--- src/rtl/tl_sink_if.sv ---
// tl_sink_if -- bundle of egress-FIFO, output and counter-readout signals
// for the tl_sink block.
//
// Optional feature macro: TL_SINK_CLASS_CHK_EN adds the err flag.
//
// Signals (direction as seen by the sink, modport slave):
//   data_in0..3  in  12  FIFO read data, valid the cycle after the pop
//   empty0..3    in   1  FIFO empty flags
//   pop0..3      out  1  FIFO read strobes, one-hot or zero
//   init         in   1  clear-and-hold request
//   stall        in   1  blocks issue of new pops
//   data_out     out 12  captured word
//   valid        out  1  data_out qualifier
//   chan         out  2  source channel of data_out
//   req          in   1  counter read request
//   idx          in   2  counter select
//   contador     out  5  counter readout
//   cnt_valid    out  1  contador qualifier
//   idle         out  1  sink drained and quiescent
//   err          out  1  sticky class mismatch (TL_SINK_CLASS_CHK_EN only)
interface tl_sink_if;
  logic [11:0] data_in0, data_in1, data_in2, data_in3;
  logic        empty0, empty1, empty2, empty3;
  logic        pop0, pop1, pop2, pop3;
  logic        init;
  logic        stall;
  logic [11:0] data_out;
  logic        valid;
  logic [1:0]  chan;
  logic        req;
  logic [1:0]  idx;
  logic [4:0]  contador;
  logic        cnt_valid;
  logic        idle;
`ifdef TL_SINK_CLASS_CHK_EN
  logic        err;
`endif

  modport slave (
    input  data_in0, data_in1, data_in2, data_in3,
    input  empty0, empty1, empty2, empty3,
    input  init, stall, req, idx,
`ifdef TL_SINK_CLASS_CHK_EN
    output err,
`endif
    output pop0, pop1, pop2, pop3,
    output data_out, valid, chan, contador, cnt_valid, idle
  );

  modport master (
    output data_in0, data_in1, data_in2, data_in3,
    output empty0, empty1, empty2, empty3,
    output init, stall, req, idx,
`ifdef TL_SINK_CLASS_CHK_EN
    input  err,
`endif
    input  pop0, pop1, pop2, pop3,
    input  data_out, valid, chan, contador, cnt_valid, idle
  );
endinterface

--- src/rtl/tl_sink.sv ---
// tl_sink -- drains four egress FIFOs round-robin, one word per cycle,
// presents each word with its channel two cycles after the pop, and keeps
// a saturating 5-bit word counter per channel readable through req/idx.
//
// Optional feature macro: TL_SINK_CLASS_CHK_EN. When defined, a word whose
// data[11:10] differs from its channel raises a sticky err and is not
// counted (it is still delivered on data_out).
//
// Ports:
//   clk    in  rising-edge clock
//   reset  in  asynchronous active-low reset
//   bus    tl_sink_if.slave (FIFO side, output side, counter readout)
//
// state    | meaning
// ---------+-----------------------------------------------------------
// S_RESET  | held while reset is low; leaves on the first clk edge after
// S_INIT   | counters/pointer cleared, no pops, held while init=1
// S_IDLE   | no pops; waits for a non-empty FIFO with stall=0
// S_ACTIVE | pops one non-empty FIFO per cycle unless stalled
module tl_sink (
  input  logic     clk,
  input  logic     reset,
  tl_sink_if.slave bus
);

  typedef enum logic [1:0] {
    S_RESET  = 2'd0,
    S_INIT   = 2'd1,
    S_IDLE   = 2'd2,
    S_ACTIVE = 2'd3
  } state_t;

  state_t      state_q, state_d;
  logic [1:0]  ptr_q, ptr_d;
  logic [3:0]  empty;
  logic [11:0] din [4];
  logic [3:0]  pop_vec;
  logic [1:0]  pop_ch;
  logic        pop_any;
  logic [1:0]  cand;

  logic        p1_vld_q;
  logic [1:0]  p1_ch_q;
  logic        valid_q;
  logic [11:0] data_out_q;
  logic [1:0]  chan_q;
  logic [4:0]  cnt_q [4];
  logic [4:0]  contador_q;
  logic        cnt_valid_q;

  logic [11:0] din_sel;
  logic        accept;
  logic        count_ok;
  logic        rd_en;

  assign empty = {bus.empty3, bus.empty2, bus.empty1, bus.empty0};
  assign din[0] = bus.data_in0;
  assign din[1] = bus.data_in1;
  assign din[2] = bus.data_in2;
  assign din[3] = bus.data_in3;

  // Pop selection and next state. init suppresses any pop in the same cycle
  // so nothing is left in flight when INIT is entered.
  always_comb begin
    state_d = state_q;
    ptr_d   = ptr_q;
    pop_vec = '0;
    pop_ch  = '0;
    pop_any = 1'b0;
    cand    = '0;

    if (state_q == S_ACTIVE && !bus.stall && !bus.init) begin
      for (int i = 0; i < 4; i++) begin
        cand = ptr_q + 2'(i);
        if (!pop_any && !empty[cand]) begin
          pop_any = 1'b1;
          pop_ch  = cand;
        end
      end
    end

    if (pop_any) begin
      pop_vec[pop_ch] = 1'b1;
      ptr_d           = pop_ch + 2'd1;
    end

    case (state_q)
      S_RESET:  state_d = S_INIT;
      S_INIT:   if (!bus.init) state_d = S_IDLE;
      S_IDLE:   if (empty != 4'hF && !bus.stall) state_d = S_ACTIVE;
      S_ACTIVE: if (empty == 4'hF && !p1_vld_q) state_d = S_IDLE;
      default:  state_d = S_RESET;
    endcase

    if (bus.init) begin
      state_d = S_INIT;
      ptr_d   = '0;
    end
  end

  // The FIFO word popped last cycle is on din[p1_ch_q] now.
  assign din_sel = din[p1_ch_q];
  assign accept  = p1_vld_q && !bus.init;
  assign rd_en   = bus.req && (state_q != S_RESET);

`ifdef TL_SINK_CLASS_CHK_EN
  logic err_q;
  assign count_ok = (din_sel[11:10] == p1_ch_q);
  assign bus.err  = err_q;
`else
  assign count_ok = 1'b1;
`endif

  always_ff @(posedge clk or negedge reset) begin
    if (!reset) begin
      state_q     <= S_RESET;
      ptr_q       <= '0;
      p1_vld_q    <= 1'b0;
      p1_ch_q     <= '0;
      valid_q     <= 1'b0;
      data_out_q  <= '0;
      chan_q      <= '0;
      contador_q  <= '0;
      cnt_valid_q <= 1'b0;
      for (int i = 0; i < 4; i++) cnt_q[i] <= '0;
`ifdef TL_SINK_CLASS_CHK_EN
      err_q       <= 1'b0;
`endif
    end else begin
      state_q  <= state_d;
      ptr_q    <= ptr_d;
      p1_vld_q <= pop_any;
      p1_ch_q  <= pop_ch;
      valid_q  <= accept;
      if (accept) begin
        data_out_q <= din_sel;
        chan_q     <= p1_ch_q;
      end

      // Readout samples the counters before this edge's increment.
      cnt_valid_q <= rd_en;
      if (rd_en) contador_q <= cnt_q[bus.idx];

      for (int i = 0; i < 4; i++) begin
        if (bus.init)
          cnt_q[i] <= '0;
        else if (accept && count_ok && p1_ch_q == 2'(i) && cnt_q[i] != 5'd31)
          cnt_q[i] <= cnt_q[i] + 5'd1;
      end

`ifdef TL_SINK_CLASS_CHK_EN
      if (bus.init)
        err_q <= 1'b0;
      else if (accept && !count_ok)
        err_q <= 1'b1;
`endif
    end
  end

  assign bus.pop0      = pop_vec[0];
  assign bus.pop1      = pop_vec[1];
  assign bus.pop2      = pop_vec[2];
  assign bus.pop3      = pop_vec[3];
  assign bus.data_out  = data_out_q;
  assign bus.valid     = valid_q;
  assign bus.chan      = chan_q;
  assign bus.contador  = contador_q;
  assign bus.cnt_valid = cnt_valid_q;
  assign bus.idle      = (state_q == S_IDLE) && !p1_vld_q && !valid_q;

endmodule

--- src/flat_wrapper.sv ---
// flat-port wrapper written by rule: the top's interface ports become plain ports
module tl_sink_flat 
  (clk, reset, bus_data_in0, bus_data_in1, bus_data_in2, bus_data_in3, bus_empty0, bus_empty1, bus_empty2, bus_empty3, bus_init, bus_stall, bus_req, bus_idx, bus_pop0, bus_pop1, bus_pop2, bus_pop3, bus_data_out, bus_valid, bus_chan, bus_contador, bus_cnt_valid, bus_idle);
  tl_sink_if bus_i ();
  input  logic clk;
  input  logic reset;
  input wire logic [$bits(bus_i.data_in0)-1:0] bus_data_in0;
  input wire logic [$bits(bus_i.data_in1)-1:0] bus_data_in1;
  input wire logic [$bits(bus_i.data_in2)-1:0] bus_data_in2;
  input wire logic [$bits(bus_i.data_in3)-1:0] bus_data_in3;
  input wire logic [$bits(bus_i.empty0)-1:0] bus_empty0;
  input wire logic [$bits(bus_i.empty1)-1:0] bus_empty1;
  input wire logic [$bits(bus_i.empty2)-1:0] bus_empty2;
  input wire logic [$bits(bus_i.empty3)-1:0] bus_empty3;
  input wire logic [$bits(bus_i.init)-1:0] bus_init;
  input wire logic [$bits(bus_i.stall)-1:0] bus_stall;
  input wire logic [$bits(bus_i.req)-1:0] bus_req;
  input wire logic [$bits(bus_i.idx)-1:0] bus_idx;
  output wire logic [$bits(bus_i.pop0)-1:0] bus_pop0;
  output wire logic [$bits(bus_i.pop1)-1:0] bus_pop1;
  output wire logic [$bits(bus_i.pop2)-1:0] bus_pop2;
  output wire logic [$bits(bus_i.pop3)-1:0] bus_pop3;
  output wire logic [$bits(bus_i.data_out)-1:0] bus_data_out;
  output wire logic [$bits(bus_i.valid)-1:0] bus_valid;
  output wire logic [$bits(bus_i.chan)-1:0] bus_chan;
  output wire logic [$bits(bus_i.contador)-1:0] bus_contador;
  output wire logic [$bits(bus_i.cnt_valid)-1:0] bus_cnt_valid;
  output wire logic [$bits(bus_i.idle)-1:0] bus_idle;
  assign bus_i.data_in0 = bus_data_in0;
  assign bus_i.data_in1 = bus_data_in1;
  assign bus_i.data_in2 = bus_data_in2;
  assign bus_i.data_in3 = bus_data_in3;
  assign bus_i.empty0 = bus_empty0;
  assign bus_i.empty1 = bus_empty1;
  assign bus_i.empty2 = bus_empty2;
  assign bus_i.empty3 = bus_empty3;
  assign bus_i.init = bus_init;
  assign bus_i.stall = bus_stall;
  assign bus_i.req = bus_req;
  assign bus_i.idx = bus_idx;
  assign bus_pop0 = bus_i.pop0;
  assign bus_pop1 = bus_i.pop1;
  assign bus_pop2 = bus_i.pop2;
  assign bus_pop3 = bus_i.pop3;
  assign bus_data_out = bus_i.data_out;
  assign bus_valid = bus_i.valid;
  assign bus_chan = bus_i.chan;
  assign bus_contador = bus_i.contador;
  assign bus_cnt_valid = bus_i.cnt_valid;
  assign bus_idle = bus_i.idle;
  tl_sink u_core (.clk(clk), .reset(reset), .bus(bus_i));
endmodule
--- config.mk ---
export PLATFORM = asap7
export DESIGN_NAME = tl_sink_flat
export DESIGN_NICKNAME = d
export VERILOG_FILES = /design/src/rtl/tl_sink_if.sv /design/src/rtl/tl_sink.sv /design/src/flat_wrapper.sv
export SDC_FILE = /design/constraint.sdc
export NUM_CORES = 1
export LEC_CHECK = 0
export ABC_AREA = 1
export BUFFER_PORTS_ARGS = -buffer_cell BUFx2_ASAP7_75t_R
export CAP_MARGIN = 15
export CORE_MARGIN = 1
export CORE_UTILIZATION = 45
export CORNER = WC
export CTS_CLUSTER_SIZE = 14
export DETAILED_ROUTE_END_ITERATION = 10
export PLACE_DENSITY = 0.69
export SLEW_MARGIN = 20
export SYNTH_ARGS = -nofsm -noshare
export SYNTH_HDL_FRONTEND = slang
export SYNTH_SLANG_ARGS = --single-unit
--- constraint.sdc ---
# times in ps, capacitances in fF
create_clock -name clk -period 530 [get_ports clk]
set_input_delay 26.5 -clock clk [delete_from_list [all_inputs] [get_ports clk]]
set_output_delay 26.5 -clock clk [all_outputs]
set_load 0.5 [all_outputs]
After elaboration in Yosys (flattened, before gate mapping) --
Cells that the tools add are included.
Cells by class: add/subtract/negate cells 8, $lt $le $gt $ge 8, equal/unequal tests 14, muxes and demuxes 44, bitwise logic cells 2, reductions and logical operators 39
Operators by type and width (number):
- 5-bit 2-to-1 mux | 10
- 12-bit binary-select mux with 2-bit select | 1
- 12-bit 2-to-1 mux | 2
- 5-bit by 1-bit adder with 5-bit output (second input constant) | 4
- 1-bit logical AND | 20
- 2-bit 2-to-1 mux | 10
- 5-bit inequality test (second input constant) | 4
- 2-bit by 3-bit < comparator with 1-bit output (second input constant) | 5
- 1-bit 2-to-1 mux | 13
- 2-bit nonzero test | 6
- 5-bit binary-select mux with 2-bit select | 1
- 1-bit zero test | 10
- 1-bit binary-select mux with 2-bit select | 4
- 2-bit equality test (second input constant) | 4
- 2-bit case mux with 4 select lines | 1
- 3-bit >= comparator (second input constant) | 2
- 2-bit inverter with 3-bit output | 2
- 2-bit by 1-bit adder with 2-bit output (second input constant) | 2
- 2-bit adder (second input constant) | 2
- 2-bit by 1-bit equality test with 1-bit output (second input constant) | 2
- 4-bit equality test (second input constant) | 1
- 2-bit zero test | 2
- 4-bit 2-to-1 mux | 1
- 4-bit inequality test (second input constant) | 1
- other kinds (5) | 5
Storage, ports and cells: bits in registers 48, input port bits 59, output and inout bits 26, word-level logic and storage cells 128

Logic depth before layout (Yosys ltp) --
Gate-level depths: netlist (run 1).
word-level depth 21, mapped depth 11, gate-level depth less buffers 11

Least setup slack after synthesis (run 1) --
Ideal clock, no wire load.
path kind register to register, start register u_core.ptr_q[0], end register u_core.ptr_q[1], library setup time 36.7 ps, data arrival time 395.3 ps, data required time 493.3 ps, path slack 98.0 ps, cell stages (with the launch flop) 10, path buffers 0, clock period less this slack 432.0 ps, cell sequence DFFASRHQNx1 -> XOR2x2 -> OAI21x1 -> NAND2x2 -> NOR2x2 -> AOI21x1 -> INVx1 -> NOR2x2 -> NOR2x2 -> OAI21x1
Between the ends: longest elaborated chain between the ends 19, elaborated cells on any way between the ends 37, classes of those cells add/sub: 4; mux: 23; reduce/logical: 10
RTL lines:
- from (decl) | line tl_sink.sv:34 | logic [1:0] ptr_q, ptr_d;
- from (signal assigned) | line tl_sink.sv:131 | ptr_q <= ptr_d;
- parallel branches: the longest is 19 deep, another holds 2-bit by 1-bit adder with 2-bit output
Several ways; the timed one is not identified. The select of a mux whose other input is x is not followed. A chain may end at the register's enable or synchronous reset.

Final worst setup path (run 1) --
start register u_core.ptr_q[1], end output bus_pop0
Between the ends: longest elaborated chain between the ends 21, elaborated cells on any way between the ends 39, classes of those cells add/sub: 3; order compare: 2; mux: 24; reduce/logical: 10
RTL lines:
- parallel branches: the longest is 20 deep, another holds 2-bit by 1-bit adder with 2-bit output
- 4-bit 2-to-1 mux * | line tl_sink.sv:82 | if (pop_any) begin
- to (decl) | line flat_wrapper.sv:19 | output wire logic [$bits(bus_i.pop0)-1:0] bus_pop0;
Mark *: on every way between the ends. The select of a mux whose other input is x is not followed.

==> qor.yml, run 1 <==
critical_path:
  ff2ff_setup_slack_ps: 42
  r2r_cells: 13
  endpoint: "bus_pop0"
  crit_path_top_delay_cell: "DFFASRHQNx1"
  path_max_fanout: 4
  max_stage_delay_ps: 125
  cp-startpoint: "u_core.ptr_q[1]"
  worst_setup_path_end_kind: "output pin"
  cp_data_arrival_time_ps: 538
  required_ps: 503
  rr_endpoint: "u_core.ptr_q[1]"
  critical_path_class: "flop to output pin"
  r2r_start: "u_core.ptr_q[0]"
  crit_chain: "BUFx3, XNOR2x2, OAI21x1, NAND2x2, NOR2x2, AOI21x1, INVx2, NOR2x2, AND3x2, BUFx3"
  cp-start-kind: "flop"
cells_and_area:
  drive_above_1_share_pct: 46.9
  area_delta_synth_final_pct: 24.9
  layout.nets: 582
  diodes: 0
  final_core_util_pct: 58.5
yosys:
  ys_async_sr_fraction_pct: 100
  synthCells: 373
  synth_cell_type_count: 30
  synthTopCellsByCount: "OA21x2, INVx1, DFFASRHQNx1, NOR2x1"
  synthesis.area_um2: 48.0
  synth_top_area_cell: "DFFASRHQNx1"
  yosysMostFrequentCell: "OA21x2"
  synthTopCellsByArea: "DFFASRHQNx1, OA21x2, INVx1, OAI21x1, NOR2x1"
  synthFlopType: "DFFASRHQNx1"
  synth_top_area_share_pct: 37.9
  ys_seq_elements: 48
  avgSynthCellArea_um2: 0.129
  ys_seq_area_share_pct: 37.9
  ys_warn_count: 1
sta:
  max_slew_margin_pct: 39.8
  report.final.slew_viol_count: 0
  min_period_over_period_pct: 106
  tightestPinTransition_ps: 193
  finalWorstSetupSlack_ps: -34.3
  hold_slack_ps: 6.53
  fin_crit_ps: 564
  rsz0062_at_grt: "true"
  finalHoldViolCount: 0
  setup_viol: 4
  fin_setup_tns_ps: -83.2
  timing.fmax_ghz: 1.77
  skew_ps: 9.33
die:
  die_w_um: 12.3
  core_area_um2: 102
  ios: 85
  rows: 37
  initial_core_util_pct: 46.9
  die_y_um: 12.3
  dieArea_um2: 152
detailed_routing:
  drcViolationCount: 0
  wl_per_cell_um: 1.66
  wl_m2_um: 364
  vias: 3737
  dr_wl_m4_um: 82
  drt-vias-per-instance: 6.25
  firstDrtPassIters: 3
  finalWirelength_um: 994
  ant_nets: 0
  drt_iter0_drc: 62
  m3_length_um: 474
placement:
  hpwlAfterDp_um: 797
  place_ws_ps: 43.1
  gp_congestion: 0.542
  place.port_buffers: 84
power:
  p_sw_uw: 73.5
  power.internal_uw: 131
  combPwrFrac_pct: 41.4
  p_sw_share_pct: 35.8
  power.leakage_nw: 660
  power.total_uw: 205
  p_per_area_nw_per_um2: 3420
  seq_power_share_pct: 38.5
  clockPowerShare_pct: 20.1
  max-vdd-ir-drop_mv: 1.15
cts:
  clk_latency_ps: 85
  cts_max_path_buffers: 2
  cts-buffers-inserted: 5
  cts_max_level: 2
  clk_pin_slew_worst_paths_ps: 68
  cts_root_buffer: "BUFx2"
  clock-sinks: 48
  cts_tree: "built"
global_route:
  grt_use_total_pct: 8.19
  grt_max_degree: 32
  gr-total-overflow: 0
  first_global_vias: 3655
  grt_pass1_wl_mm: 1.64
outcome:
  outcome: "complete, but fails checks"
  violations: "negative setup slack"
worst_hold_path:
  worstHoldPathType: "primary input to flop"
job:
  drv_cap: 0
## worst min-delay path by stage
stage | slack (ps) | depth (start not counted) | from | to
floorplan | -2 | 0 | reset | u_core.bus.chan[0]
global placement | 50 | 1 | reset | u_core.bus.data_out[4]
detailed placement | 51 | 1 | reset | u_core.bus.data_out[4]
CTS | 3 | 3 | bus_req | u_core.bus.cnt_valid
global route | 0.7 | 3 | bus_req | u_core.bus.cnt_valid
finish | 7 | 3 | bus_req | u_core.bus.cnt_valid
## metrics by stage
step,cell area [um^2],instances
after floorplan,50.1,420
after global placement,57.5,569
after detailed placement,57.5,569
after CTS,59.9,596
after global routing,60.0,598
final,60.0,598
## power groups by stage
stage               Combinational [mW]  Sequential, mW  Clock, mW
floorplan                       0.0572          0.0809          0
global placement                0.0791          0.0818          0
detailed placement              0.0799          0.0820          0
CTS                             0.0852          0.0792     0.0424
global route                    0.0897          0.0797     0.0444
finish                          0.0850          0.0791     0.0413
## flip-flops by register name, indices dropped and copies added, names as in the netlist
register              flops
u_core.bus.valid          1
u_core.p1_ch_q            2
u_core.bus.contador       5
u_core.cnt_q             20
u_core.bus.cnt_valid      1
u_core.p1_vld_q           1
u_core.bus.data_out      12
u_core.bus.chan           2
u_core.ptr_q              2
u_core.state_q            2
## area by class of cell
type	count	area (um^2)
inverters	61	2.81
tie cells	48	2.10
well taps	74	2.16
flip-flops and latches	48	18.2
repair buffers	114	8.62
clock inverters	2	0.175
fillers	601	42.5
clock buffers	6	0.539
multi-input cells	245	25.4
## timing repair
action	CTS	global route
pin swaps	9	4
hold buffers	8	0
endpoints found under the hold margin	25	0
endpoints found under the setup margin	4	4
cloned	0	0
setup buffers	11	2
gates resized for setup	7	0
## critical path, delay by kind of cell, from the launching register on
family / cells / cell delay [ps]
buf+inv: 3 / 87
flops: 1 / 125
compound gates: 2 / 59
simple gates: 4 / 124
xor+xnor: 1 / 55
## placed cells by master (no fill, tap or decap), types with 2 or more instances in the layout
cell,count
OR3x1,2
INVx2,5
NAND2x2,5
NOR2x1,23
NOR2x2,6
TIEHIx1,48
AND2x2,13
NAND3x1,4
DFFASRHQNx1,48
OAI21x1,20
AOI21x1,11
AO21x1,15
NAND2x1,19
OA21x2,89
AND3x1,14
AOI211x1,2
BUFx3,8
OR4x1,13
BUFx2,110
INVx1,55
NOR3x1,2
## cells by family after synthesis
| family | after synthesis | synth area share (%) |
|---|---|---|
| AO/OA/AOI/OAI | 140 | 30.8 |
| XOR/XNOR | 2 | 0.668 |
| buffers and inverters | 79 | 9.26 |
| flip-flops | 48 | 37.9 |
| other | 1 | 0.0911 |
| AND/OR/NAND/NOR | 103 | 21.3 |
## layer usage
| layer | vias up | global-route usage [%] | part of all wire [%] |
|---|---|---|---|
| M3 | 209 | 16.2 | 48 |
| M6 | 0 | 0 | 0 |
| M4 | 66 | 2.14 | 8.2 |
| M7 | - | 0 | 0 |
| M5 | 0 | 4.07 | 7.2 |
| M2 | 1976 | 17.9 | 37 |
| M1 | 1486 | - | - |
(Power assumes the default switching activity.)
==> run 2: changes to the inputs <==
--- a/config.mk
+++ b/config.mk
@@ -5,7 +5,6 @@
 export SDC_FILE = /design/constraint.sdc
 export NUM_CORES = 1
 export LEC_CHECK = 0
-export ABC_AREA = 1
 export BUFFER_PORTS_ARGS = -buffer_cell BUFx2_ASAP7_75t_R
 export CAP_MARGIN = 15
 export CORE_MARGIN = 1
@@ -13,7 +12,7 @@
 export CORNER = WC
 export CTS_CLUSTER_SIZE = 14
 export DETAILED_ROUTE_END_ITERATION = 10
-export PLACE_DENSITY = 0.69
+export PLACE_DENSITY = 0.71
 export SLEW_MARGIN = 20
 export SYNTH_ARGS = -nofsm -noshare
 export SYNTH_HDL_FRONTEND = slang
==> run 2 against run 1 <==
- the flow now finishes without violations
- critical path depth is 4 lower
- critical path type unchanged
- utilization up 2.5 points
- worst hold slack lost 1.2 ps
- synthesized area shrank 14%
- largest power group is now sequential cells
- fmax increased by 17%
- largest cell class unchanged
- clock skew rose by 0.61 ps
==> qor.yml, run 2 <==
placement:
  gp_congestion: 0.534
  dp.cells: 496
  hpwlAfterDp_um: 687
  place.port_buffers: 84
yosys:
  synth_top_area_share_pct: 43.9
  synthFlopType: "DFFASRHQNx1"
  synth_comb_area_leader: "simple AND/OR/NAND/NOR gates"
  yosys.area_share.simple_pct: 23.5
  ys_async_sr_fraction_pct: 100
  synthTopCellsByArea: "DFFASRHQNx1, NAND2x1, INVx1, OA211x2, OAI22x1"
  ys_warn_count: 1
  ys_seq_area_share_pct: 43.9
  synth_compound_area_share_pct: 21.7
  synthesis.area_um2: 41.5
  synth_cell_type_count: 31
  synthTopCellsByCount: "DFFASRHQNx1, INVx1, NAND2x1, OA211x2, AND2x2"
  synth_top_area_cell: "DFFASRHQNx1"
  synth-xor-area-share_pct: 1.93
  synthAdderAreaFrac_pct: 0
  synthCells: 303
  ys_seq_elements: 48
  avgSynthCellArea_um2: 0.137
die:
  ios: 85
  dieArea_um2: 134
  rows: 35
  initial_core_util_pct: 45.9
  die_y_um: 11.6
  die_w_um: 11.6
  core_area_um2: 90.3
cells_and_area:
  layout_common_cells: "BUFx2, INVx1, DFFASRHQNx1, TIEHIx1, NAND2x1"
  area_delta_synth_final_pct: 33.1
  largest_register: "u_core.cnt_q"
  layout.nets: 538
  final_cells: 549
  largest_reg_flops: 20
  diodes: 0
  final_common_cell: "BUFx2"
  fill_cells: 494
  drive_above_1_share_pct: 41.5
critical_path:
  r2r_start: "u_core.p1_vld_q"
  path_max_fanout: 6
  crit_path_top_delay_cell: "DFFASRHQNx1"
  cp_data_arrival_time_ps: 455
  critical_path_class: "flop to output pin"
  cp-startpoint: "u_core.ptr_q[1]"
  ff2ff_setup_slack_ps: 64
  worst_setup_path_end_kind: "output pin"
  cp-start-kind: "flop"
  crit_chain: "INVx1, AND4x1, AOI211x1, NAND2x1, AND3x1, BUFx2"
  required_ps: 503
  max_stage_delay_ps: 125
power:
  clockPowerShare_pct: 22.4
  p_sw_share_pct: 31.0
  p_per_area_nw_per_um2: 3230
  combPwrFrac_pct: 34.2
  max-vdd-ir-drop_mv: 1.51
  power.leakage_nw: 548
  power.internal_uw: 122
  p_sw_uw: 55.3
  power.total_uw: 178
  seq_power_share_pct: 43.4
sta:
  tightestPinTransition_ps: 174
  rsz0062_at_grt: "false"
  fin_crit_ps: 482
  setup_viol: 0
  report.final.slew_viol_count: 0
  timing.fmax_ghz: 2.08
  finalHoldViolCount: 0
  skew_ps: 9.94
  min_period_over_period_pct: 90.9
  fin_setup_tns_ps: 0
  hold_slack_ps: 5.36
  max_slew_margin_pct: 45.5
cts:
  clk_latency_ps: 83
  clk_pin_slew_worst_paths_ps: 63
  cts_root_buffer: "BUFx2"
  cts.repair.resized: 0
  clock-sinks: 48
  cts_max_level: 2
  cts_max_path_buffers: 2
  cts-buffers-inserted: 5
  cts_tree: "built"
detailed_routing:
  ant_nets: 0
  drt-vias-per-instance: 6.11
  firstDrtPassIters: 3
  wl_per_cell_um: 1.64
  drcViolationCount: 0
  finalWirelength_um: 902
  drt_iter0_drc: 41
  vias: 3356
outcome:
  outcome: "complete, no violations"
global_route:
  grt_use_total_pct: 8.41
  grt_pass1_wl_mm: 1.49
  grt_max_degree: 17
  first_global_vias: 3399
  gr-total-overflow: 0
job:
  drv_cap: 0
worst_hold_path:
  hold_start: "bus_init"
  worstHoldPathType: "primary input to flop"
## run 2: cell count changes after synthesis, sizes merged, moves of 9 or more
cell,previous run,this run
OA21,89,8
OA211,1,17
OAI21,20,5
NOR2,29,15
NAND2,24,37
INV,61,49
AO32,0,9
OAI22,1,10
## run 2: power groups by stage
| stage | logic (mW) | registers, mW | clock network, mW |
|---|---|---|---|
| global placement | 0.0521 | 0.0793 | 0 |
| CTS | 0.0609 | 0.0774 | 0.0404 |
| global route | 0.0650 | 0.0781 | 0.0427 |
| detailed placement | 0.0530 | 0.0794 | 0 |
| floorplan | 0.0321 | 0.0786 | 0 |
| finish | 0.0609 | 0.0774 | 0.0399 |
## run 2: per-layer routing
layer | vias up | track usage (%) | wire (um)
M7 | - | 0 | 0
M6 | 0 | 0 | 0
M5 | 0 | 3.61 | 65
M4 | 60 | 1.92 | 82
M3 | 193 | 17.7 | 450
M2 | 1775 | 17.9 | 303
M1 | 1328 | - | -
## run 2: final timing paths
path,endpoint,cells after the start
worst max-delay path,bus_pop0,6
worst min-delay path,u_core.cnt_q[19],3
worst max register to register,u_core.bus.data_out[0],7
worst min register to register,u_core.bus.contador[2],1
max in group asynchronous,u_core.cnt_q[12],5
min in group asynchronous,u_core.cnt_q[19],4
## run 2: layout make-up
| type | count | area [um^2] | area share [%] |
|---|---|---|---|
| Multi-Input combinational cell | 187 | 19.6 | 35.4 |
| Clock buffer | 7 | 0.642 | 1.16 |
| Timing Repair Buffer | 140 | 10.5 | 19.0 |
| Inverter | 49 | 2.16 | 3.91 |
| Tie cell | 48 | 2.10 | 3.81 |
| Sequential cell | 48 | 18.2 | 33.0 |
| Tap cell | 70 | 2.04 | 3.70 |
## run 2: through the flow
step                      instance area (um^2)  worst slack [ps]  util [%]
after global placement                    50.8              75.7      56.2
after CTS                                 55.2              44.3      61.1
after global routing                      55.2              16.6      61.1
after floorplan                           43.5               106         -
final                                     55.2              48.3      61.1
after detailed placement                  51.2              70.8      56.6
## run 2: worst max-delay path, delay by kind of cell (launching register included)
family,cells,cell delay (ps)
flops,1,125
simple gates,3,155
buf+inv,2,68
compound gates,1,26
## run 2: cells by family (layout without fill, tap and decap cells)
group,after synthesis,after routing
other,1,48
AOI/OAI and AO/OA,75,75
buffers and inverters,67,196
DFF,48,48
and+or+nand+nor,107,107
xor gates and xnor gates,5,5
## run 2: repair_timing
action                                 CTS  global route
hold buffers                            46             0
endpoints found under the hold margin   48             0
setup buffers                            0             0
==> run 3: changes to the inputs <==
--- a/config.mk
+++ b/config.mk
@@ -7,12 +7,14 @@
 export LEC_CHECK = 0
 export BUFFER_PORTS_ARGS = -buffer_cell BUFx2_ASAP7_75t_R
 export CAP_MARGIN = 15
+export CELL_PAD_IN_SITES_DETAIL_PLACEMENT = 1
+export CELL_PAD_IN_SITES_GLOBAL_PLACEMENT = 1
 export CORE_MARGIN = 1
-export CORE_UTILIZATION = 45
+export CORE_UTILIZATION = 42
 export CORNER = WC
 export CTS_CLUSTER_SIZE = 14
 export DETAILED_ROUTE_END_ITERATION = 10
-export PLACE_DENSITY = 0.71
+export PLACE_DENSITY_LB_ADDON = 0.1
 export SLEW_MARGIN = 20
 export SYNTH_ARGS = -nofsm -noshare
 export SYNTH_HDL_FRONTEND = slang
==> run 3 against run 2 <==
- via count up 3.3%
- count of clock-buffer cells in the layout up 1
- total power up 1.0%
- register-to-register slack worse by 10 ps
- sequential share of layout area down 0.11 points
- non-clock buffer count up 1
- sequential cell count unchanged
- worst hold slack worse by 1.7 ps
- setup slack worse by 14 ps
- highest routed layer unchanged
==> qor.yml, run 3 (synthesized netlist as in run 2, its figures left out) <==
critical_path:
  max_stage_delay_ps: 131
  critical_path_class: "flop to output pin"
  cp-start-kind: "flop"
  cp_data_arrival_time_ps: 470
  path_max_fanout: 5
  crit_path_top_delay_cell: "DFFASRHQNx1"
  worst_setup_path_end_kind: "output pin"
  required_ps: 503
  crit_chain: "INVx1, AND4x1, OR4x1, NOR2x1, AND2x2, BUFx2"
detailed_routing:
  wl_per_cell_um: 1.86
  finalWirelength_mm: 1.03
  vias: 3468
  drt_iter0_drc: 46
  dr_wl_m4_um: 74
  wl_m2_um: 366
  ant_nets: 0
  m3_length_um: 522
  firstDrtPassIters: 3
  drcViolationCount: 0
  drt-vias-per-instance: 6.27
sta:
  finalHoldViolCount: 0
  report.final.slew_viol_count: 0
  fin_setup_tns_ps: 0
  fin_crit_ps: 496
  max_slew_margin_pct: 45.2
  skew_ps: 9.53
  rsz0062_at_grt: "false"
  min_period_over_period_pct: 93.6
  tightestPinTransition_ps: 175
  setup_viol: 0
  timing.fmax_ghz: 2.02
die:
  ios: 85
  core_area_um2: 96.1
  dieArea_um2: 142
  initial_core_util_pct: 43.2
  rows: 36
  die_w_um: 11.9
  die_y_um: 11.9
cells_and_area:
  drive_above_1_share_pct: 41.8
  design_area_um2: 55.3
  largest_reg_flops: 20
  fill_cells: 765
  layout.nets: 539
  layout_common_cells: "BUFx2, INVx1, DFFASRHQNx1, TIEHIx1, NAND2x1"
  final_common_cell: "BUFx2"
  diodes: 0
  multi_input_area_um2: 19.6
  final_cells: 553
  seq_area_um2: 18.2
  area_delta_synth_final_pct: 33.5
  largest_register: "u_core.cnt_q"
cts:
  clock-sinks: 48
  clk_latency_ps: 84
  cts_setup_buffers: 0
  cts_max_path_buffers: 2
  cts_root_buffer: "BUFx2"
  cts-buffers-inserted: 5
  cts.repair.resized: 0
  clk_pin_slew_worst_paths_ps: 65
  cts_max_level: 2
  cts_tree: "built"
global_route:
  grt_pass1_wl_mm: 1.64
  grt_use_total_pct: 9.07
  first_global_vias: 3525
  grt_max_degree: 35
  gr-total-overflow: 0
placement:
  hpwlAfterDp_um: 744
  gp_congestion: 0.547
  dpl_cell_area_um2: 50.8
  place.port_buffers: 84
  dp.cells: 495
outcome:
  outcome: "complete, no violations"
job:
  drv_cap: 0
power:
  p_per_area_nw_per_um2: 3250
  max-vdd-ir-drop_mv: 1.30
  power.leakage_nw: 550
  power.total_uw: 180
worst_hold_path:
  worstHoldPathType: "primary input to flop"
-- run 3: layout make-up --
cell class | instances | area share [%]
clock buffer | 8 | 1.24
inverter | 49 | 3.90
multi-input combinational | 187 | 35.3
sequential | 48 | 32.9
tap | 72 | 3.79
tie | 48 | 3.79
timing repair buffer | 141 | 19.1
-- run 3: worst max-delay path: cells and delay by family, from the launching register on --
family                 cells  cell delay (ps)
and+or+nand+nor            4              184
buffers and inverters      2               70
DFF                        1              131
-- run 3: path summary, 6_finish.rpt --
kind | cells past startpoint | start | end | slack, ps
min in group asynchronous | 5 | reset | u_core.ptr_q[1] | 24
worst max-delay path | 6 | u_core.ptr_q[1] | bus_pop2 | 34
worst min-delay path | 3 | bus_init | u_core.cnt_q[9] | 4
worst max register to register | 6 | u_core.p1_vld_q | u_core.cnt_q[17] | 53
max in group asynchronous | 6 | reset | u_core.cnt_q[13] | 407
worst min register to register | 1 | u_core.bus.contador[3] | u_core.bus.contador[3] | 81
-- run 3: repair_timing --
action | 4_1_cts | 5_1_grt
hold buffers | 45 | 3
hold endpoints to repair | 57 | 33
endpoints found under the setup margin | 0 | 0
-- run 3: layer usage --
metal / part of all wire, % / GRT usage [%] / vias to the layer above
M4: 7.2 / 2.67 / 63
M7: 0 / 0 / -
M3: 51 / 19.6 / 170
M6: 0 / 0 / 0
M5: 6.2 / 2.62 / 0
M2: 36 / 19.2 / 1904
M1: - / - / 1331
-- run 3: report_power, final --
part | switching [mW] | internal [mW]
combinational | 0.0265 | 0.0346
sequential | 0.00462 | 0.0726
clock | 0.0257 | 0.0154
total | 0.0569 | 0.123
-- run 3: through the flow --
step / setup WS (ps) / hold slack, ps / util, %
after global routing: 14.6 / 0.281 / 57.6
after floorplan: 106 / -1.75 / -
after CTS: 31.3 / 1.25 / 57.0
final: 33.8 / 3.69 / 57.6
after global placement: 75.4 / 64.8 / 52.8
after detailed placement: 68.2 / 65.0 / 52.8
